==> src/rtl/ibex_aes_col_seq.sv <==
// ibex_aes_col_seq
//
// Multi-cycle sequencer and arbiter for the shared combinational AES round
// unit. A column request drives the unit four times (byte selects 0..3),
// XOR-accumulating each result into a column register seeded with the round
// key. Single-cycle core AES instructions always win the unit; the column
// sequence simply stalls for that cycle.
//
// Ports:
//   clk_i, rst_i            clock, asynchronous active-high reset
//   core_req_i/mix/bs/rs*   single-cycle core AES instruction in EX
//   core_rd_o               core result (combinational from aes_rd_i)
//   seq_valid_i/ready_o     column request handshake
//   seq_mix_i/key_i/state_i column request payload (mix flag, key, 4 words)
//   seq_kill_i              flush, aborts any sequence
//   seq_out_valid_o/ready_i column result handshake
//   seq_result_o            column result (accumulator register)
//   busy_o                  sequencer not idle
//   aes_*_o / aes_rd_i      operand and result ports of the aes_unit
module ibex_aes_col_seq #(
    parameter bit ZeroIdle = 1'b1
) (
    input  logic         clk_i,
    input  logic         rst_i,
    input  logic         core_req_i,
    input  logic         core_mix_i,
    input  logic [1:0]   core_bs_i,
    input  logic [31:0]  core_rs1_i,
    input  logic [31:0]  core_rs2_i,
    output logic [31:0]  core_rd_o,
    input  logic         seq_valid_i,
    output logic         seq_ready_o,
    input  logic         seq_mix_i,
    input  logic [31:0]  seq_key_i,
    input  logic [127:0] seq_state_i,
    input  logic         seq_kill_i,
    output logic         seq_out_valid_o,
    input  logic         seq_out_ready_i,
    output logic [31:0]  seq_result_o,
    output logic         busy_o,
    output logic         aes_en_o,
    output logic         aes_mix_o,
    output logic [1:0]   aes_bs_o,
    output logic [31:0]  aes_rs1_o,
    output logic [31:0]  aes_rs2_o,
    input  logic [31:0]  aes_rd_i
);

    typedef enum logic [1:0] {StIdle, StRun, StDone} state_e;

    state_e         state_q;
    logic [1:0]     step_q;
    logic [31:0]    acc_q;
    logic           mix_q;
    logic [127:0]   words_q;
    logic [31:0]    cur_word;

    assign cur_word = words_q[{step_q, 5'd0} +: 32];

    always_ff @(posedge clk_i or posedge rst_i) begin
        if (rst_i) begin
            state_q <= StIdle;
            step_q  <= 2'd0;
            acc_q   <= 32'd0;
            mix_q   <= 1'b0;
            words_q <= 128'd0;
        end else if (seq_kill_i) begin
            // Flush beats accept, advance and the output handshake; acc is kept.
            state_q <= StIdle;
            step_q  <= 2'd0;
        end else begin
            unique case (state_q)
                StIdle: begin
                    if (seq_valid_i) begin
                        mix_q   <= seq_mix_i;
                        words_q <= seq_state_i;
                        acc_q   <= seq_key_i;
                        step_q  <= 2'd0;
                        state_q <= StRun;
                    end
                end
                StRun: begin
                    // A core request owns the unit this cycle, so hold acc/step.
                    if (!core_req_i) begin
                        acc_q <= aes_rd_i;
                        if (step_q == 2'd3) begin
                            step_q  <= 2'd0;
                            state_q <= StDone;
                        end else begin
                            step_q <= step_q + 2'd1;
                        end
                    end
                end
                StDone: begin
                    if (seq_out_ready_i) begin
                        state_q <= StIdle;
                    end
                end
                default: state_q <= StIdle;
            endcase
        end
    end

    always_comb begin
        aes_en_o  = 1'b0;
        aes_mix_o = mix_q;
        aes_bs_o  = step_q;
        aes_rs1_o = acc_q;
        aes_rs2_o = cur_word;
        if (core_req_i) begin
            aes_en_o  = 1'b1;
            aes_mix_o = core_mix_i;
            aes_bs_o  = core_bs_i;
            aes_rs1_o = core_rs1_i;
            aes_rs2_o = core_rs2_i;
        end else if (state_q == StRun) begin
            aes_en_o = 1'b1;
        end else if (ZeroIdle) begin
            // Keep the unit's inputs quiet while it is not in use.
            aes_mix_o = 1'b0;
            aes_bs_o  = 2'd0;
            aes_rs1_o = 32'd0;
            aes_rs2_o = 32'd0;
        end
    end

    assign core_rd_o       = aes_rd_i;
    assign seq_ready_o     = (state_q == StIdle) && !seq_kill_i;
    assign seq_out_valid_o = (state_q == StDone);
    assign seq_result_o    = acc_q;
    assign busy_o          = (state_q != StIdle);

endmodule

==> config.mk <==
export PLATFORM = ihp-sg13g2
export DESIGN_NAME = ibex_aes_col_seq
export DESIGN_NICKNAME = d
export VERILOG_FILES = /design/src/rtl/ibex_aes_col_seq.sv
export SDC_FILE = /design/constraint.sdc
export NUM_CORES = 1
export LEC_CHECK = 0
export ABC_AREA = 1
export BUFFER_PORTS_ARGS = -buffer_cell sg13g2_buf_4
export CORE_UTILIZATION = 54
export CTS_CLUSTER_DIAMETER = 50
export DETAILED_ROUTE_END_ITERATION = 10
export PLACE_DENSITY = 0.95
export RECOVER_POWER = 25
export SYNTH_ARGS = -nofsm -noshare
export SYNTH_HDL_FRONTEND = slang
export SYNTH_SLANG_ARGS = --single-unit
==> constraint.sdc <==
create_clock -name clk_i -period 11 [get_ports clk_i]
set_input_delay 2.2 -clock clk_i [delete_from_list [all_inputs] [get_ports clk_i]]
set_output_delay 2.2 -clock clk_i [all_outputs]
set_load 0.01 [all_outputs]
======== Word level (Yosys, flattened, before mapping) ========
Index checks and enable logic that the tools add are counted.
cells by class
  divide/modulo/power cells ............... 0
  bitwise logic cells ..................... 1
  $mul .................................... 0
  eq/ne operators ......................... 9
  reduce and logical (&&, ||, !) cells .... 10
  shift-type cells ........................ 1
  magnitude comparators ................... 0
  add/subtract/negate cells ............... 1
  mux-type cells .......................... 24
operator list
  operator             count
  $mux 32              6
  $shiftx 128x8->32    1
  $pmux 32 s2          1
  $mux 2               11
  $ne 3x3->1 const B   3
  $reduce_and 4->1     2
  $pmux 2 s3           1
  $reduce_and 3->1     2
  $eq 2x2->1 const B   2
  $mux 1               4
  $ne 2x2->1 const B   2
  $pmux 2 s2           1
  $reduce_bool 2->1    2
  $ne 3x2->1 const B   1
  $reduce_bool 3->1    1
  $add 2x1->2 const B  1
  $eq 2x1->1 const B   1
  $logic_not 2->1      1
  $logic_and 1x1->1    1
  $logic_not 1->1      1
  $not 1->1            1
storage, ports and cells
  RAM bits ................................ 0
  bits in latches ......................... 0
  memories ................................ 0
  output and inout port bits .............. 135
  word-level logic and storage cells ...... 51
  input port bits ......................... 266
  ROM bits ................................ 0
  register bits after elaboration ......... 165

======== Logic depth before layout (Yosys ltp) ========
Gate-level depths: netlist of run 1.
  depth in word-level cells ............... 5
  mapped depth ............................ 9
  mapped depth without buffers ............ 8

======== Worst setup path before layout of run 1 ========
OpenSTA, ideal clock, no wires.
  kind .................................... input to output
  start point ............................. input port core_req_i
  end point ............................... output port aes_rs1_o[13]
  cell stages on the path ................. 4
  required time ........................... 8800 ps
  data arrival time ....................... 2666 ps
  setup slack ............................. 6134 ps
  path buffers ............................ 2
  path through ............................ inv_1 -> buf_2 -> buf_1 -> o21ai_1
between the ends
  longest elaborated chain between the ends .. 1
ends and longest elaborated chain
  item         line  RTL
  from (decl)  25    input logic core_req_i,
  $mux 32      110   if (core_req_i) begin
  to (decl)    44    output logic [31:0] aes_rs1_o,
Every way passes these cells.

======== Worst setup path in the final report of run 1 ========
  start point ............................. input port core_req_i
  end point ............................... output port aes_rs2_o[9]
between the ends
  longest elaborated chain between the ends .. 1
ends and longest elaborated chain
  item       line  RTL
  $mux 32    110
  to (decl)  45    output logic [31:0] aes_rs2_o,
Every way passes these cells.

==> results of run 1 <==
## power by group
group	internal, uW	switching (uW)	total, uW
Sequential	968	52.2	1020
Combinational	189	146	335
Clock	432	199	631
## cells in the final DEF (no fill, tap or decap)
| cell | n |
|---|---|
| buf_1 | 113 |
| inv_1 | 105 |
| nand2_1 | 148 |
| a21oi_1 | 44 |
| buf_16 | 16 |
| a22oi_1 | 32 |
| mux2_1 | 107 |
| nand2b_1 | 52 |
| buf_8 | 33 |
| nor2_1 | 27 |
| buf_4 | 397 |
| dfrbpq_1 | 165 |
| nand3_1 | 13 |
| dlygate4sd2_1 | 1 |
| o21ai_1 | 156 |
| inv_2 | 3 |
| nor2_2 | 4 |
## per-stage QoR
step	utilization	total power (uW)	area (um^2)	std cells	setup slack [ns]
4_1_cts	0.807	1990	22800	1416	5.31
3_3_place_gp	0.753	1340	21300	1362	5.40
3_5_place_dp	0.753	1350	21300	1362	5.32
2_1_floorplan	-	1190	15700	945	5.79
5_1_grt	0.806	2050	22800	1416	5.12
6_report	0.806	1990	22800	1416	5.25
## layer usage
metal	global-route usage	wire length [um]	vias to the layer above
Metal5	0	0	-
Metal2	0.348	22900	3809
Metal1	-	-	4170
Metal4	0.00294	1960	0
Metal3	0.216	19700	329
## how the worst max path moves through the flow
stage / from / endpoint / slack [ns] / cells after the start
global route: core_req_i / aes_rs2_o[6] / 5.12 / 8
floorplan: rst_i / mix_q / 5.79 / 1
CTS: core_req_i / aes_rs2_o[9] / 5.31 / 8
finish: core_req_i / aes_rs2_o[9] / 5.25 / 8
global placement: core_req_i / aes_rs2_o[6] / 5.40 / 8
detailed placement: core_req_i / aes_rs2_o[9] / 5.32 / 8
## registers in the layout (all words and copies together), names as in the netlist
register,count
words_q,128
step_q,2
seq_result_o,32
mix_q,1
state_q,2
## layout make-up
| class | instances | area (um^2) | share of cell area |
|---|---|---|---|
| multi-input cells | 583 | 6010 | 0.264 |
| clock buffers | 49 | 1500 | 0.0660 |
| clock inverters | 5 | 27.2 | 0.00119 |
| inverters | 103 | 566 | 0.0248 |
| repair buffers | 511 | 6600 | 0.290 |
| flip-flops and latches | 165 | 8080 | 0.355 |
## tightest hold or removal path: cells and delay by family (launching register included)
| family | cells | cell delay, ns |
|---|---|---|
| DFF | 1 | 0.17 |
| AOI/OAI and AO/OA | 1 | 0.05 |
| buffers and inverters | 1 | 0.04 |
## cells by family (layout without fill, tap and decap cells)
| family | after synthesis | count (layout) | share of synthesized area |
|---|---|---|---|
| and+or+nand+nor | 244 | 244 | 0.121 |
| AOI/OAI and AO/OA | 232 | 232 | 0.138 |
| buffers and inverters | 197 | 668 | 0.103 |
| DFF | 165 | 165 | 0.514 |
| muxes | 107 | 107 | 0.124 |
==> impl_metrics.json, run 1 <==
{
  "ys_warn_count": 1,
  "syn_nets": 1211,
  "drv_slew": 0,
  "cpPeakStageDelay_ns": 0.26,
  "tightest_slew_ns": 0.251,
  "initial_core_util": 0.556,
  "rr_startpoint": "state_q[1]",
  "drc_errors": 0,
  "crit_path_cell_trace": "buf_1, inv_1, buf_1, buf_1, buf_1, buf_1, o21ai_1, buf_4",
  "violations": "fanout limit",
  "run_status": "finished with violations",
  "drv_cap": 0,
  "ys_ff_latch": 165,
  "cpLargestDelayFamily": "buffers and inverters",
  "period_minus_slack_ns": 5.75,
  "grt_pass1_wl_um": 65700,
  "clock_skew_ns": 0.00972,
  "yosysTopAreaCell": "dfrbpq_1",
  "clk_pin_slew_ns": 0.03,
  "ios": 401,
  "path_buf_inv": 7,
  "hold_class": "reg -> reg",
  "coreArea_um2": 28300,
  "r2r_slack_ns": 8.77,
  "max_freq_mhz": 174,
  "cts_setup_buffers": 0,
  "arrival_ns": 3.55,
  "critPathLaunchType": "input pin",
  "grt_pass1_vias": 8498,
  "rsz0062_at_grt": "no",
  "antenna_found_initial": 0,
  "grt_usage": 0.138,
  "ir_drop_mv": 1.33,
  "rows": 44,
  "syn_to_final_growth_pct": 45.0,
  "numCtsBuffers": 49,
  "whs_ns": 0.291,
  "io_buffers": 400,
  "finalSetupViolCount": 0,
  "cts_resized": 0,
  "worstSetupEndpointType": "output port",
  "rr_worst_depth": 11,
  "wirelength_um": 44500,
  "vias_per_cell": 5.87,
  "taps": 0,
  "period_share": 0.523,
  "leakage_uw": 0.602,
  "die_h_um": 206,
  "drive_gt1_frac": 0.320,
  "die-area_um2": 42300,
  "synth_ff_type": "dfrbpq_1",
  "min_path_cells": 2,
  "hold_buffers": 0,
  "yosys-top-cells-area": "dfrbpq_1, mux2_1, o21ai_1, nand2_1, inv_1",
  "dp_hpwl_um": 36200,
  "syn_inst": 945,
  "cp_slowest_cell": "buf_1",
  "yosysSeqAreaShare": 0.514,
  "clk_latency_ns": 0.37,
  "drtIter0Drc": 555,
  "synth_area_per_cell_um2": 16.6,
  "clkSinkCount": 165,
  "fill_cells": 968,
  "antenna_left": 0,
  "gr-total-overflow": 0,
  "vias": 8308,
  "reg2reg_to": "words_q[50]",
  "slew_headroom": 0.900,
  "die-width_um": 206,
  "gp_congestion": 0.657,
  "synthMostInstantiatedCell": "dfrbpq_1",
  "synth_common_cells": "dfrbpq_1, o21ai_1, nand2_1",
  "antennaDiodeCount": 0,
  "netlist.area_leader.share": 0.514,
  "cts_tree": "done",
  "root_buffer": "buf_8",
  "final.setup.tns_ns": 0,
  "finalHoldViolCount": 0,
  "wl_per_cell_um": 31.4,
  "synth.distinct_cells": 17,
  "crit_type": "in -> out",
  "worstPathRequired_ns": 8.80,
  "dr.pass1.iters": 5,
  "synthesis.area_um2": 15700,
  "holdPathEnd": "words_q[2]",
  "drv_fanout": 1,
  "worst_hold_startpoint": "words_q[2]",
  "power_density_nw_per_um2": 87.2,
  "cts_max_path_buffers": 3,
  "ctsHtreeMaxLevel": 5,
  "cpMostUsedCell": "buf_1",
  "crit_path_max_fanout": 8,
  "grt_max_degree": 17,
  "fin_nets": 1679
}
Note: power is estimated with default switching activity, not from simulation.
==> inputs of run 2 (changes only) <==
--- a/config.mk
+++ b/config.mk
@@ -7,10 +7,10 @@
 export LEC_CHECK = 0
 export ABC_AREA = 1
 export BUFFER_PORTS_ARGS = -buffer_cell sg13g2_buf_4
-export CORE_UTILIZATION = 54
+export CORE_UTILIZATION = 45
 export CTS_CLUSTER_DIAMETER = 50
 export DETAILED_ROUTE_END_ITERATION = 10
-export PLACE_DENSITY = 0.95
+export PLACE_DENSITY = 0.88
 export RECOVER_POWER = 25
 export SYNTH_ARGS = -nofsm -noshare
 export SYNTH_HDL_FRONTEND = slang
==> constraint.sdc (replaced) <==
create_clock -name clk_i -period 5.1 [get_ports clk_i]
set_input_delay 1.02 -clock clk_i [delete_from_list [all_inputs] [get_ports clk_i]]
set_output_delay 1.02 -clock clk_i [all_outputs]
set_load 0.01 [all_outputs]
==> impl_metrics.json, run 2 (synthesis gave the netlist of run 1 again) <==
{
  "die-width_um": 222,
  "gr-total-overflow": 0,
  "antenna_found_initial": 0,
  "antennaDiodeCount": 0,
  "ios": 401,
  "max_freq_mhz": 297,
  "drv_slew": 0,
  "initial_core_util": 0.456,
  "taps": 0,
  "vias_per_cell": 5.63,
  "gp_congestion": 0.638,
  "fin_nets": 1683,
  "vias": 7991,
  "dp_hpwl_um": 36100,
  "hold_class": "reg -> reg",
  "grt_pass1_wl_um": 63000,
  "root_buffer": "buf_8",
  "grt_usage": 0.114,
  "wirelength_um": 42900,
  "drive_gt1_frac": 0.318,
  "dpl_worst_slack_ns": 1.74,
  "dpl-instance-area_um2": 21300,
  "crit_path_max_fanout": 8,
  "cp_slowest_cell": "buf_1",
  "crit_path_cell_trace": "buf_1, nor2_2, buf_1, buf_1, buf_1, buf_1, nand2_1, o21ai_1, buf_4",
  "grt_max_degree": 17,
  "drv_fanout": 1,
  "clk_latency_ns": 0.37,
  "final_common_cell": "buf_4",
  "cpMostUsedCell": "buf_1",
  "cts_setup_buffers": 0,
  "drc_errors": 0,
  "regMostFlops": "words_q",
  "syn_to_final_growth_pct": 45.2,
  "finalSetupViolCount": 0,
  "crit_type": "in -> out",
  "power_density_nw_per_um2": 187,
  "fill_cells": 1592,
  "clkSinkCount": 165,
  "largest_register_ffs": 128,
  "rows": 49,
  "hold_buffers": 0,
  "ctsHtreeMaxLevel": 5,
  "drtIter0Drc": 351,
  "clk_pin_slew_ns": 0.03,
  "rsz0062_at_grt": "no",
  "multi_input_area_um2": 6010,
  "numCtsBuffers": 49,
  "cts_max_path_buffers": 3,
  "die_h_um": 222,
  "finalHoldViolCount": 0,
  "dr.pass1.iters": 4,
  "worstPathRequired_ns": 4.08,
  "worstSetupEndpointType": "output port",
  "slew_headroom": 0.903,
  "critPathLaunchType": "input pin",
  "wl_per_cell_um": 30.2,
  "most-common-layout-cells": "buf_4, dfrbpq_1, o21ai_1, nand2_1, buf_1",
  "grt_pass1_vias": 8544,
  "period_minus_slack_ns": 3.36,
  "arrival_ns": 2.34,
  "violations": "fanout limit",
  "cts_tree": "done",
  "die-area_um2": 49200,
  "io_buffers": 400,
  "leakage_uw": 0.958,
  "final.setup.tns_ns": 0,
  "run_status": "finished with violations",
  "clock_skew_ns": 0.00602,
  "period_share": 0.659,
  "cts_resized": 0,
  "coreArea_um2": 34500,
  "antenna_left": 0,
  "regArea_um2": 8080,
  "drv_cap": 0,
  "tightest_slew_ns": 0.244,
  "setup_slack_ns": 1.74,
  "ir_drop_mv": 2.66,
  "cpPeakStageDelay_ns": 0.23,
  "stdcell_area_um2": 22800
}
run 2: power by group:
group	internal, uW	total (uW)	switching, uW
combinational	408	713	305
clock	932	1350	417
sequential	2090	2200	108
total	3430	4260	829
run 2: stage by stage:
stage          std cells  power [uW]  hold WS [ns]  utilization
5_1_grt             1420        4410         0.307        0.661
6_report            1420        4260         0.294        0.661
3_3_place_gp        1366        2890         0.279        0.618
4_1_cts             1420        4280         0.295        0.662
3_5_place_dp        1366        2920         0.285        0.618
2_1_floorplan        945        2570         0.270            -
run 2: final timing paths:
kind,start,end,slack (ns),cells after the start
max,core_req_i,aes_rs2_o[20],1.74,9
min,words_q[16],words_q[16],0.29,2
max reg2reg,state_q[1],words_q[111],3.23,10
min reg2reg,words_q[16],words_q[16],0.29,2
max in group asynchronous,rst_i,words_q[93],2.77,7
min in group asynchronous,rst_i,seq_result_o[16],1.05,2
run 2: critical path, delay by kind of cell:
family                 cells  cell delay, ns
AND/OR/NAND/NOR            2            0.25
buffers and inverters      6            1.01
AO/OA/AOI/OAI              1            0.06
run 2: metal layers:
layer | wire length (um) | up-vias | GRT usage
Metal4 | 892 | 0 | 0.00170
Metal5 | 0 | - | 0
Metal2 | 22000 | 3701 | 0.273
Metal1 | - | 4166 | -
Metal3 | 20000 | 124 | 0.188
run 2: layout make-up:
type | count | area share
clock buffer | 49 | 0.0660
clock inverter | 5 | 0.00119
inverter | 103 | 0.0248
sequential | 165 | 0.354
multi-input combinational | 583 | 0.263
timing repair buffer | 515 | 0.290
==> inputs of run 3 (changes only) <==
--- a/config.mk
+++ b/config.mk
@@ -7,10 +7,10 @@
 export LEC_CHECK = 0
 export ABC_AREA = 1
 export BUFFER_PORTS_ARGS = -buffer_cell sg13g2_buf_4
-export CORE_UTILIZATION = 45
+export CORE_UTILIZATION = 50
 export CTS_CLUSTER_DIAMETER = 50
 export DETAILED_ROUTE_END_ITERATION = 10
-export PLACE_DENSITY = 0.88
+export PLACE_DENSITY = 0.93
 export RECOVER_POWER = 25
 export SYNTH_ARGS = -nofsm -noshare
 export SYNTH_HDL_FRONTEND = slang
==> constraint.sdc (replaced) <==
create_clock -name clk_i -period 3.1 [get_ports clk_i]
set_input_delay 0.62 -clock clk_i [delete_from_list [all_inputs] [get_ports clk_i]]
set_output_delay 0.62 -clock clk_i [all_outputs]
set_load 0.01 [all_outputs]
==> impl_metrics.json, run 3 (synthesis gave the netlist of run 1 again) <==
{
  "run_status": "finished with violations",
  "violations": "fanout limit",
  "cts_resized": 0,
  "clock_skew_ns": 0.00593,
  "critPathLaunchType": "flip-flop",
  "dp_hpwl_um": 36100,
  "cts_tree": "done",
  "coreArea_um2": 30700,
  "finalSetupViolCount": 0,
  "io_buffers": 400,
  "cpLargestDelayFamily": "buffers and inverters",
  "die-area_um2": 45100,
  "leakage_uw": 0.732,
  "vias": 8193,
  "wirelength_um": 43600,
  "drt-metal2-wl_um": 22400,
  "regMostFlops": "words_q",
  "grt_max_degree": 17,
  "grt_pass1_wl_um": 64600,
  "crit_path_max_fanout": 8,
  "ir_drop_mv": 3.10,
  "power_uw": 7030,
  "metal4_length_um": 1120,
  "grt_pass1_vias": 8641,
  "drv_fanout": 1,
  "fill_cells": 1252,
  "clk_latency_ns": 0.37,
  "antenna_left": 0,
  "syn_to_final_growth_pct": 45.3,
  "drv_slew": 0,
  "cp_slowest_cell": "buf_1",
  "die-width_um": 212,
  "vias_per_cell": 5.77,
  "die_h_um": 212,
  "clk_pin_slew_ns": 0.03,
  "most-common-layout-cells": "buf_4, dfrbpq_1, o21ai_1, nand2_1, buf_1",
  "ctsHtreeMaxLevel": 5,
  "arrival_ns": 1.87,
  "crit_path_cell_trace": "inv_1, nor2_1, inv_1, nor2_2, buf_1, buf_1, nand2_1, o21ai_1, buf_4",
  "wl_metal3_um": 20100,
  "final_common_cell": "buf_4",
  "top_layer": "Metal4",
  "cts_setup_buffers": 0,
  "cts_max_path_buffers": 3,
  "antennaDiodeCount": 0,
  "fin_nets": 1684,
  "path_buf_inv": 5,
  "hold_class": "reg -> reg",
  "drv_cap": 0,
  "root_buffer": "buf_8",
  "antenna_found_initial": 0,
  "tightest_slew_ns": 0.281,
  "initial_core_util": 0.512,
  "whs_ns": 0.295,
  "taps": 0,
  "wl_per_cell_um": 30.7,
  "drtIter0Drc": 474,
  "crit_type": "reg -> out",
  "period_share": 0.804,
  "numCtsBuffers": 49,
  "finalHoldViolCount": 0,
  "worstPathRequired_ns": 2.48,
  "max_freq_mhz": 401,
  "hold_buffers": 0,
  "rows": 46,
  "clkSinkCount": 165,
  "ios": 401,
  "drc_errors": 0,
  "largest_register_ffs": 128,
  "worstSetupEndpointType": "output port",
  "stdcell_area_um2": 22800,
  "grt_usage": 0.127,
  "period_minus_slack_ns": 2.49,
  "slew_headroom": 0.888,
  "cpPeakStageDelay_ns": 0.27,
  "dpl-instance-area_um2": 21300,
  "drive_gt1_frac": 0.319,
  "final.setup.tns_ns": 0,
  "gr-total-overflow": 0,
  "gp_congestion": 0.660,
  "power_density_nw_per_um2": 308,
  "rsz0062_at_grt": "no",
  "dr.pass1.iters": 5
}
[run 3: changes by cell type in the layout (fill, tap and decap cells not counted)]
cell / delta
buf_1: -2
buf_2: +1
buf_4: +2
nor2_1: +2
nor2_2: -2
[run 3: routing by layer]
metal | global-route usage | up-vias
Metal5 | 0 | -
Metal4 | 0.000883 | 0
Metal3 | 0.206 | 181
Metal2 | 0.310 | 3842
Metal1 | - | 4170
[run 3: worst paths after layout]
path / start / end / slack [ns] / depth (start not counted)
worst max register to register: state_q[0] / words_q[118] / 1.41 / 8
worst min register to register: words_q[20] / words_q[20] / 0.30 / 2
max in group asynchronous: rst_i / words_q[91] / 1.32 / 6
min in group asynchronous: rst_i / words_q[100] / 0.87 / 3
worst min-delay path: words_q[20] / words_q[20] / 0.30 / 2
worst max-delay path: state_q[0] / aes_rs2_o[31] / 0.61 / 9
[run 3: stage by stage]
| step | utilization | std cells | worst slack [ns] |
|---|---|---|---|
| floorplan | - | 945 | 0.843 |
| global placement | 0.694 | 1367 | 0.877 |
| detailed placement | 0.694 | 1367 | 0.785 |
| CTS | 0.744 | 1421 | 0.605 |
| global route | 0.743 | 1421 | 0.444 |
| finish | 0.743 | 1421 | 0.607 |
[run 3: layout make-up]
class	count	area [um^2]	share of cell area
Multi-Input combinational cell	583	6000	0.263
Sequential cell	165	8080	0.354
Inverter	103	566	0.0248
Clock buffer	49	1500	0.0659
Timing Repair Buffer	516	6640	0.291
Clock inverter	5	27.2	0.00119
[run 3: power breakdown]
part	switching, uW	internal (uW)
logic	511	674
registers	182	3440
clock network	698	1530
[run 3: worst min-delay path, stage by stage (launching register included)]
cell      delay [ns]
dfrbpq_1        0.16
inv_1           0.04
a21oi_1         0.05
